**config.mk**
```make
export PLATFORM = asap7
export DESIGN_NAME = bram_search_ctrl
export DESIGN_NICKNAME = d
export VERILOG_FILES = /design/src/rtl/bram_search_ctrl.sv
export SDC_FILE = /design/constraint.sdc
export NUM_CORES = 1
export LEC_CHECK = 0
export BUFFER_PORTS_ARGS = -buffer_cell BUFx4_ASAP7_75t_R
export CAP_MARGIN = 20
export CORE_MARGIN = 1
export CORE_UTILIZATION = 35
export CORNER = BC
export DETAILED_ROUTE_END_ITERATION = 8
export PLACE_DENSITY = 0.61
export SETUP_SLACK_MARGIN = 2.0
export SLEW_MARGIN = 20
export SYNTH_ARGS = -nofsm -noshare
export SYNTH_HDL_FRONTEND = slang
export SYNTH_SLANG_ARGS = --single-unit
```
**constraint.sdc**
```tcl
# times in ps, capacitances in fF
create_clock -name clk -period 280 [get_ports clk]
set_input_delay 28 -clock clk [delete_from_list [all_inputs] [get_ports clk]]
set_output_delay 28 -clock clk [all_outputs]
set_load 1 [all_outputs]
```
**src/rtl/bram_search_ctrl.sv**
```systemverilog
// bram_search_ctrl
// Host-facing controller for a single-port search BRAM with registered read
// data. The host loads words through the controller, then starts a search;
// the controller walks addresses 0..DEPTH-1 two cycles per word (issue, then
// compare) and reports found / lowest matching position / done.
//
// Optional feature macro: MATCH_COUNT_EN
//   defined   - always scans all DEPTH words and exposes match_count
//   undefined - stops at the first match, no match_count port

module bram_search_ctrl #(
    parameter int DATA_WIDTH    = 8,
    parameter int ADDRESS_WIDTH = 8,
    parameter int DEPTH         = 8
) (
    input  logic                     clk,
    input  logic                     rst_n,
    input  logic                     wr_en,
    input  logic [ADDRESS_WIDTH-1:0] wr_addr,
    input  logic [DATA_WIDTH-1:0]    wr_data,
    input  logic                     start,
    input  logic [DATA_WIDTH-1:0]    key,
    output logic                     busy,
    output logic                     done,
    output logic                     found,
    output logic [ADDRESS_WIDTH-1:0] position,
`ifdef MATCH_COUNT_EN
    output logic [ADDRESS_WIDTH:0]   match_count,
`endif
    output logic                     ram_cs,
    output logic                     ram_oe,
    output logic                     ram_we,
    output logic [ADDRESS_WIDTH-1:0] ram_address,
    output logic [DATA_WIDTH-1:0]    ram_din,
    input  logic [DATA_WIDTH-1:0]    ram_dout
);

    typedef enum logic [2:0] {
        IDLE,
        WRITE,
        RD_ISSUE,
        RD_CMP,
        DONE
    } state_t;

    localparam logic [ADDRESS_WIDTH-1:0] LAST_ADDR = ADDRESS_WIDTH'(DEPTH - 1);
    localparam logic [ADDRESS_WIDTH-1:0] ADDR_ONE  = ADDRESS_WIDTH'(1);

    state_t                   state;
    state_t                   state_next;
    logic [DATA_WIDTH-1:0]    key_q;
    logic [DATA_WIDTH-1:0]    key_next;
    logic                     found_next;
    logic [ADDRESS_WIDTH-1:0] position_next;
    logic                     cs_next;
    logic                     oe_next;
    logic                     we_next;
    logic [ADDRESS_WIDTH-1:0] addr_next;
    logic [DATA_WIDTH-1:0]    din_next;
    logic                     is_match;
    logic                     scan_end;

`ifdef MATCH_COUNT_EN
    localparam logic [ADDRESS_WIDTH:0] COUNT_ONE = (ADDRESS_WIDTH + 1)'(1);
    logic [ADDRESS_WIDTH:0] count_next;
`endif

    // Read data is only meaningful in RD_CMP, where the address is still held
    // from the issue cycle, so the comparison is a plain equality on dout.
    assign is_match = (ram_dout == key_q);

    // With match counting every word must be visited; otherwise the first hit
    // ends the scan early.
`ifdef MATCH_COUNT_EN
    assign scan_end = (ram_address == LAST_ADDR);
`else
    assign scan_end = (ram_address == LAST_ADDR) || is_match;
`endif

    // Status flags are pure decodes of the state register.
    assign busy = (state != IDLE);
    assign done = (state == DONE);

    // State register plus every registered output; reset clears it all.
    always_ff @(posedge clk) begin
        if (!rst_n) begin
            state       <= IDLE;
            key_q       <= '0;
            found       <= 1'b0;
            position    <= '0;
            ram_cs      <= 1'b0;
            ram_oe      <= 1'b0;
            ram_we      <= 1'b0;
            ram_address <= '0;
            ram_din     <= '0;
`ifdef MATCH_COUNT_EN
            match_count <= '0;
`endif
        end else begin
            state       <= state_next;
            key_q       <= key_next;
            found       <= found_next;
            position    <= position_next;
            ram_cs      <= cs_next;
            ram_oe      <= oe_next;
            ram_we      <= we_next;
            ram_address <= addr_next;
            ram_din     <= din_next;
`ifdef MATCH_COUNT_EN
            match_count <= count_next;
`endif
        end
    end

    // Next-state logic: writes win over a simultaneous start in IDLE.
    always_comb begin
        state_next = state;
        case (state)
            IDLE: begin
                if (wr_en) begin
                    state_next = WRITE;
                end else if (start) begin
                    state_next = RD_ISSUE;
                end
            end
            WRITE:    state_next = wr_en ? WRITE : IDLE;
            RD_ISSUE: state_next = RD_CMP;
            RD_CMP:   state_next = scan_end ? DONE : RD_ISSUE;
            DONE:     state_next = IDLE;
            default:  state_next = IDLE;
        endcase
    end

    // Next values of the registered outputs; RAM strobes default low and the
    // address/data/results hold unless a state explicitly changes them.
    always_comb begin
        key_next      = key_q;
        found_next    = found;
        position_next = position;
        cs_next       = 1'b0;
        oe_next       = 1'b0;
        we_next       = 1'b0;
        addr_next     = ram_address;
        din_next      = ram_din;
`ifdef MATCH_COUNT_EN
        count_next    = match_count;
`endif
        case (state)
            IDLE, WRITE: begin
                if (wr_en) begin
                    cs_next   = 1'b1;
                    we_next   = 1'b1;
                    addr_next = wr_addr;
                    din_next  = wr_data;
                end else if (state == IDLE && start) begin
                    key_next      = key;
                    found_next    = 1'b0;
                    position_next = '0;
`ifdef MATCH_COUNT_EN
                    count_next    = '0;
`endif
                    cs_next       = 1'b1;
                    oe_next       = 1'b1;
                    addr_next     = '0;
                end
            end
            RD_CMP: begin
                if (is_match && !found) begin
                    found_next    = 1'b1;
                    position_next = ram_address;
                end
`ifdef MATCH_COUNT_EN
                if (is_match) begin
                    count_next = match_count + COUNT_ONE;
                end
`endif
                if (!scan_end) begin
                    cs_next   = 1'b1;
                    oe_next   = 1'b1;
                    addr_next = ram_address + ADDR_ONE;
                end
            end
            default: begin
            end
        endcase
    end

endmodule

```
==> results of run 1 <==
-- report_power, final --
part | switching [mW] | total [mW] | internal (mW)
clock network | 0.0679 | 0.125 | 0.0568
logic | 0.0615 | 0.148 | 0.0865
registers | 0.0154 | 0.248 | 0.232
total | 0.145 | 0.521 | 0.376
-- logic make-up after synthesis --
| family | Yosys count |
|---|---|
| flip-flops | 39 |
| AND/OR/NAND/NOR | 69 |
| XOR/XNOR | 12 |
| buffers and inverters | 45 |
| AO/OA/AOI/OAI | 64 |
-- state kept, by name, summed over array words and instances (netlist names), 3 cells and up --
register and count:
state 3, key_q 8, ram_address 8, position 8, ram_din 8
-- metal layers --
metal | vias to the layer above | share of wire, % | global-route usage [%]
M3 | 133 | 45 | 11.20
M1 | 899 | - | -
M5 | 0 | 7.0 | 2.848
M4 | 45 | 10 | 2.587
M2 | 1134 | 37 | 12.69
M7 | - | 0 | 0
M6 | 0 | 0 | 0
-- cell type report --
| class | count | share of cell area (%) |
|---|---|---|
| multi-input combinational | 145 | 43.08 |
| sequential | 39 | 29.27 |
| timing repair buffer | 65 | 17.07 |
| tap | 68 | 5.103 |
| inverter | 32 | 3.640 |
| clock buffer | 7 | 1.839 |
-- how the worst max path moves through the flow --
stage                          startpoint                           to
detailed placement  state[1]$_SDFFE_PN0P_     position[7]$_SDFFE_PN0P_
global route        state[2]$_SDFFE_PN0P_  ram_address[4]$_SDFFE_PN0P_
global placement    state[1]$_SDFFE_PN0P_     position[5]$_SDFFE_PN0P_
CTS                 state[1]$_SDFFE_PN0P_     position[7]$_SDFFE_PN0P_
finish              state[1]$_SDFFE_PN0P_     position[4]$_SDFFE_PN0P_
floorplan           key_q[5]$_SDFFE_PN0P_     position[0]$_SDFFE_PN0P_
-- metrics by stage --
stage	cell area [µm²]	setup slack [ps]	power (mW)
final	38.86	63.11	0.5206
after global routing	38.86	58.75	0.5399
after CTS	38.86	66.58	0.5253
after detailed placement	38.14	64.95	0.4049
after global placement	38.14	68.35	0.4052
after floorplan	30.88	87.84	0.3608
-- synthesized netlist by cell type --
library cell          count  area [µm²]
AO21x1_ASAP7_75t_R        3      0.2624
XOR2x2_ASAP7_75t_R        1      0.1604
AND4x2_ASAP7_75t_R        1      0.1166
DFFHQNx1_ASAP7_75t_R     39       11.37
AND3x1_ASAP7_75t_R       16       1.400
OA211x2_ASAP7_75t_R      34       3.966
BUFx4f_ASAP7_75t_R        1      0.1166
NOR2x1_ASAP7_75t_R        4      0.3499
OR3x1_ASAP7_75t_R         5      0.4374
AND4x1_ASAP7_75t_R        5      0.5103
XNOR2x2_ASAP7_75t_R       3      0.4811
AOI211x1_ASAP7_75t_R      6       1.050
BUFx6f_ASAP7_75t_R        2      0.2916
AOI21x1_ASAP7_75t_R       5      0.5832
NAND2x2_ASAP7_75t_R       2      0.2916
XOR2x1_ASAP7_75t_R        8       1.400
OA21x2_ASAP7_75t_R       10       1.021
AO21x2_ASAP7_75t_R        2      0.2041
BUFx3_ASAP7_75t_R         2      0.1750
AND2x2_ASAP7_75t_R        5      0.4374
NAND2x1_ASAP7_75t_R      10      0.8748
OR4x1_ASAP7_75t_R         2      0.2041
BUFx12f_ASAP7_75t_R       1      0.2624
AND5x1_ASAP7_75t_R        1      0.1166
OAI21x1_ASAP7_75t_R       2      0.2333
INVx2_ASAP7_75t_R         1     0.05832
AND2x4_ASAP7_75t_R        2      0.2916
OAI22x1_ASAP7_75t_R       1      0.1458
NOR3x1_ASAP7_75t_R        8       1.283
OA31x2_ASAP7_75t_R        1      0.2187
INVx1_ASAP7_75t_R        31       1.356
BUFx2_ASAP7_75t_R         7      0.5103
OR2x2_ASAP7_75t_R         8      0.6998
==> PnR_summary.wiki, run 1 <==
{| class="wikitable"
! Metric !! Value
|-
| Run status || complete, no violations
|-
| Crit path arrival time || 248 ps
|-
| Final count of negative-setup-slack endpoints || 0
|-
| Dominant combinational cell family by area after synthesis || compound AO/OA/AOI/OAI gates
|-
| Clock Skews || 3.871 ps
|-
| Count of cells resized by post-cts repair || 0
|-
| DR pass1 iterations || 4
|-
| Clock-pin slew on the worst setup and hold paths || 26 ps
|-
| List of cells traversed by the critical path || NOR2x1 > AND2x4 > AND4x2 > OA211x2 > OA21x2
|-
| Endpoint type of the worst setup path || register
|-
| Mean instance size in the synthesized netlist || 0.1348 µm²
|-
| Total setup buffers inserted after CTS || 0
|-
| Standard-cell rows || 34
|-
| Total of max-cap violations || 0
|-
| Hold Path Cell Cnt || 2
|-
| Sequential fraction of the synthesis area || 36.83%
|-
| Util after Layout || 45.31%
|-
| Number of warnings issued by yosys || 1
|-
| Synth Instances || 229
|-
| Synthesis-stage register bit count || 39
|-
| Final weighted congestion of routability-driven global placement || 0.5183
|-
| Reg-to-reg slack, setup || 63 ps
|-
| GRT Resource Usage Total || 5.960%
|-
| Global-route wire length before repair || 974 µm
|-
| Shortest clock period the worst path allows after layout || 216.9 ps
|-
| WP buf/inv || 0
|-
| Cell Pwr Density || 13400 mW/mm²
|-
| Quantity of hold-fixing buffers added after cts || 0
|-
| Count of vias placed by the detailed router || 2211
|-
| Path type of the worst setup path || reg2reg
|-
| Worst Hold Path EP || key_q[0]$_SDFFE_PN0P_
|-
| Initial Utilization || 36.01%
|-
| Logic depth of the worst register-to-register path || 5
|-
| Simple logic cell fraction of the synthesized area || 22.71%
|-
| HPWL Detailed || 450.9 µm
|-
| Worst-case hold slack || 11.80 ps
|-
| Commonest non-fill, non-tap cell in the layout || BUFx4_ASAP7_75t_R
|-
| Wire length the detailed router placed on M2 || 224 µm
|-
| M3 WL post-DR || 270 µm
|-
| Vias in the first global route || 2227
|-
| Largest fanout on the critical path || 19
|-
| Data required time of the worst path || 311 ps
|-
| Worst voltage drop across the vdd grid || 2949 µV
|-
| Period utilization || 77.46%
|-
| First DRT Iteration DRCs || 40
|-
| Post-route ant nets || 0
|-
| Kind of start point of the critical path || register
|-
| Multi-input gate area in the final layout || 16.74 µm²
|-
| Die Y-Extent || 11.39 µm
|-
| Slowest stage delay, CP || 59 ps
|-
| Via count normalized by instance count || 6.211
|-
| Post-synthesis share of cell area spent on xor and xnor gates || 6.610%
|-
| Total clock buffers created by CTS || 5
|-
| Path category of the worst min-delay check || in2reg
|-
| Total die area || 129.8 µm²
|-
| Syn-to-layout area delta || 25.83%
|-
| # fillers || 419
|-
| Max Fclk || 4.611 GHz
|-
| Die X-Extent || 11.39 µm
|-
| Clock Sink Count || 39
|-
| Pin count of the biggest net entering global routing || 35
|-
| Critical register-to-register path startpoint || state[1]$_SDFFE_PN0P_
|-
| Share of cells above drive strength 1 || 49.31%
|-
| WL M4 || 61 µm
|-
| CTS tree || built
|-
| Total DRC errors in the routed layout || 0
|-
| Number of placed instances with taps included || 349
|-
| Core outline area || 85.76 µm²
|-
| Count of pins over their slew limit || 0
|-
| Buffer levels on the longest clock path || 2
|-
| Kind of cell with the highest combined delay on the critical path || simple AND/OR/NAND/NOR gates
|-
| Endpoint of the worst register-to-register path || position[4]$_SDFFE_PN0P_
|-
| Routed wire per std cell || 1.683 µm
|-
| Port Buf Inserts || 65
|-
| RSZ-0062 raised after global routing || no
|-
| Final TNS setup || 0 ps
|-
| I/O Pins || 66
|-
| Measured slew at the worst slew-check pin || 93.45 ps
|-
| Critical hold path startpoint || key[0]
|-
| Final non-filler cell total || 356
|-
| Path length in cells of the critical path || 5
|-
| Overflow left after global routing || 0
|-
| Share of the synthesized area in compound gates (AO/OA/AOI/OAI) || 24.88%
|-
| Sequential standard cell area || 11.37 µm²
|-
| Slowest CP cell || DFFHQNx1_ASAP7_75t_R
|-
| Synthesized cell area || 30.88 µm²
|-
| Count of antenna diodes in the layout || 0
|-
| Total nets after synthesis || 265
|-
| Clock H-tree levels || 2
|-
| Skew-Pair Late Insertion Delay || 39 ps
|-
| Nets@finish || 324
|-
| Most frequent cells in the layout || BUFx4_ASAP7_75t_R (65), DFFHQNx1_ASAP7_75t_R (39), OA211x2_ASAP7_75t_R (34)
|-
| Final routed wirelength across all metal layers || 599 µm
|-
| Static leakage || 25.01 nW
|-
| Post-synthesis adder-cell area fraction || 0%
|-
| Clock root buffer master || BUFx2_ASAP7_75t_R
|-
| Count of different cell masters after synthesis || 33
|-
| Slew Limit Headroom || 70.80%
|-
| Final-report hold violation count || 0
|}
No activity file was read; power rests on OpenSTA's default activity.
==> run 2: changes to the inputs <==
--- a/config.mk
+++ b/config.mk
@@ -11,7 +11,7 @@
 export CORE_UTILIZATION = 35
 export CORNER = BC
 export DETAILED_ROUTE_END_ITERATION = 8
-export PLACE_DENSITY = 0.61
+export PLACE_DENSITY = 0.63
 export SETUP_SLACK_MARGIN = 2.0
 export SLEW_MARGIN = 20
 export SYNTH_ARGS = -nofsm -noshare
==> constraint.sdc (replaced) <==
# times in ps, capacitances in fF
create_clock -name clk -period 190 [get_ports clk]
set_input_delay 19 -clock clk [delete_from_list [all_inputs] [get_ports clk]]
set_output_delay 19 -clock clk [all_outputs]
set_load 1 [all_outputs]
==> PnR_summary.wiki, run 2 (synthesis gave the netlist of run 1 again) <==
{| class="wikitable"
! Metric !! Value
|-
| Final routed wirelength across all metal layers || 649 µm (+8.3%)
|-
| Core outline area || 85.76 µm² (unchanged)
|-
| DR pass1 iterations || 2 (-2)
|-
| Port Buf Inserts || 65 (unchanged)
|-
| Buffer levels on the longest clock path || 2 (unchanged)
|-
| Final weighted congestion of routability-driven global placement || 0.5148 (-0.68%)
|-
| Final count of negative-setup-slack endpoints || 0 (unchanged)
|-
| Slowest stage delay, CP || 46 ps (-13 ps)
|-
| First DRT Iteration DRCs || 50 (+25%)
|-
| Path type of the worst setup path || reg2reg
|-
| Hold Path Cell Cnt || 2 (unchanged)
|-
| Initial Utilization || 36.01% (unchanged)
|-
| Path category of the worst min-delay check || in2reg
|-
| Most frequent cells in the layout || BUFx4_ASAP7_75t_R (65), DFFHQNx1_ASAP7_75t_R (38), OA211x2_ASAP7_75t_R (34)
|-
| Vias in the first global route || 2318 (+4.1%)
|-
| Crit path arrival time || 213 ps (-36 ps)
|-
| Via count normalized by instance count || 5.935 (-4.4%)
|-
| Static leakage || 29.61 nW (+18%)
|-
| Final-report hold violation count || 0 (unchanged)
|-
| Commonest non-fill, non-tap cell in the layout || BUFx4_ASAP7_75t_R
|-
| Shortest clock period the worst path allows after layout || 185.9 ps (-30.94 ps)
|-
| Kind of start point of the critical path || register
|-
| CTS tree || built
|-
| Total DRC errors in the routed layout || 0 (unchanged)
|-
| Data required time of the worst path || 217 ps (-95 ps)
|-
| Slew Limit Headroom || 81.21% (+10 points)
|-
| Slowest CP cell || DFFHQNx1_ASAP7_75t_R
|-
| Nets@finish || 368 (+14%)
|-
| RSZ-0062 raised after global routing || yes
|-
| List of cells traversed by the critical path || XOR2x1 > AND4x1 > BUFx3 > AO21x2 > BUFx6f > OA211x2 > AOI211x1
|-
| Period utilization || 97.87% (+20 points)
|-
| Total clock buffers created by CTS || 5 (unchanged)
|-
| GRT Resource Usage Total || 6.222% (+0.26 points)
|-
| Share of cells above drive strength 1 || 56.76% (+7.5 points)
|-
| Clock root buffer master || BUFx2_ASAP7_75t_R
|-
| Routed wire per std cell || 1.618 µm (-3.8%)
|-
| Count of vias placed by the detailed router || 2380 (+7.6%)
|-
| HPWL Detailed || 479.7 µm (+6.4%)
|-
| Die Y-Extent || 11.39 µm (unchanged)
|-
| Skew-Pair Late Insertion Delay || 40 ps (about the same)
|-
| Final non-filler cell total || 401 (+13%)
|-
| Pin count of the biggest net entering global routing || 35 (unchanged)
|-
| Post-route ant nets || 0 (unchanged)
|-
| Logic depth of the worst register-to-register path || 7 (+2)
|-
| Cell Pwr Density || 19960 mW/mm² (+49%)
|-
| Count of pins over their slew limit || 0 (unchanged)
|-
| Count of antenna diodes in the layout || 0 (unchanged)
|-
| Number of placed instances with taps included || 366 (+4.9%)
|-
| Die X-Extent || 11.39 µm (unchanged)
|-
| Clock H-tree levels || 2 (unchanged)
|-
| Max Fclk || 5.378 GHz (+17%)
|-
| Overall power || 0.8600 mW (+65%)
|-
| Total of max-cap violations || 0 (unchanged)
|-
| Clock Skews || 3.941 ps (+0.06969 ps)
|-
| Worst voltage drop across the vdd grid || 5833 µV (+98%)
|-
| Syn-to-layout area delta || 39.52%
|-
| Standard-cell rows || 34 (unchanged)
|-
| Measured slew at the worst slew-check pin || 60.12 ps (-33.33 ps)
|-
| Largest fanout on the critical path || 6 (-13)
|-
| I/O Pins || 66 (unchanged)
|-
| Clock Sink Count || 39 (unchanged)
|-
| Total die area || 129.8 µm² (unchanged)
|-
| Overflow left after global routing || 0 (unchanged)
|-
| Endpoint type of the worst setup path || register
|-
| Global-route wire length before repair || 1018 µm (+4.5%)
|-
| Clock-pin slew on the worst setup and hold paths || 29 ps (+3 ps)
|-
| Run status || complete, no violations
|}
==> run 2: repair_timing <==
action                     CTS  global route
hold buffers                 0            15
setup endpoints to repair    7            15
resized for setup            1             4
hold endpoints to repair     0            15
pin swaps                    1             8
setup buffers                7             5
==> run 2: metrics by stage <==
stage | hold WS [ps] | setup WS [ps] | utilization [%] | area (µm²) | setup TNS, ps
floorplan | 30.08 | -1.769 | - | 30.88 | -1.769
global placement | 46.83 | 2.994 | 46.34 | 39.75 | 0
detailed placement | 46.95 | 1.766 | 46.34 | 39.75 | 0
CTS | 0.6298 | 2.241 | 48.28 | 41.41 | 0
global route | 0.1635 | -2.617 | 50.24 | 43.08 | -22.66
finish | 3.109 | 4.052 | 50.24 | 43.08 | 0
==> run 2: worst max-delay path: cells and delay by family, from the launching register on <==
| kind | cells | cell delay [ps] |
|---|---|---|
| AOI/OAI and AO/OA | 3 | 57 |
| xor gates and xnor gates | 1 | 21 |
| buffers and inverters | 2 | 31 |
| DFF | 1 | 46 |
| and+or+nand+nor | 1 | 17 |
==> run 2: power breakdown <==
| part | switching, mW | internal [mW] | total [mW] |
|---|---|---|---|
| sequential | 0.0186 | 0.343 | 0.361 |
| combinational | 0.103 | 0.156 | 0.259 |
| clock | 0.109 | 0.131 | 0.239 |
==> run 2: routing by layer <==
metal	track usage, %	share of wire (%)	up-vias	routed length [µm]
M6	0	0	0	0
M1	-	-	987	-
M3	12.22	45	126	295
M5	2.649	6.5	0	42
M2	13.33	40	1226	258
M7	0	0	-	0
M4	2.236	8.0	41	52
==> run 2: final timing paths <==
kind                             from  slack, ps                     endpoint
min                        wr_data[1]          3      ram_din[1]$_SDFFE_PN0P_
max             key_q[5]$_SDFFE_PN0P_          4  ram_address[3]$_SDFFE_PN0P_
min reg2reg  position[6]$_SDFFE_PN0P_         53     position[6]$_SDFFE_PN0P_
max reg2reg     key_q[5]$_SDFFE_PN0P_          4  ram_address[3]$_SDFFE_PN0P_
==> run 2: layout make-up <==
class / count / area (µm²)
inverters: 32 / 1.414
multi-input cells: 145 / 16.80
fillers: 460 / 42.68
flip-flops and latches: 39 / 11.39
clock buffers: 8 / 1.035
well taps: 68 / 1.983
repair buffers: 109 / 10.47
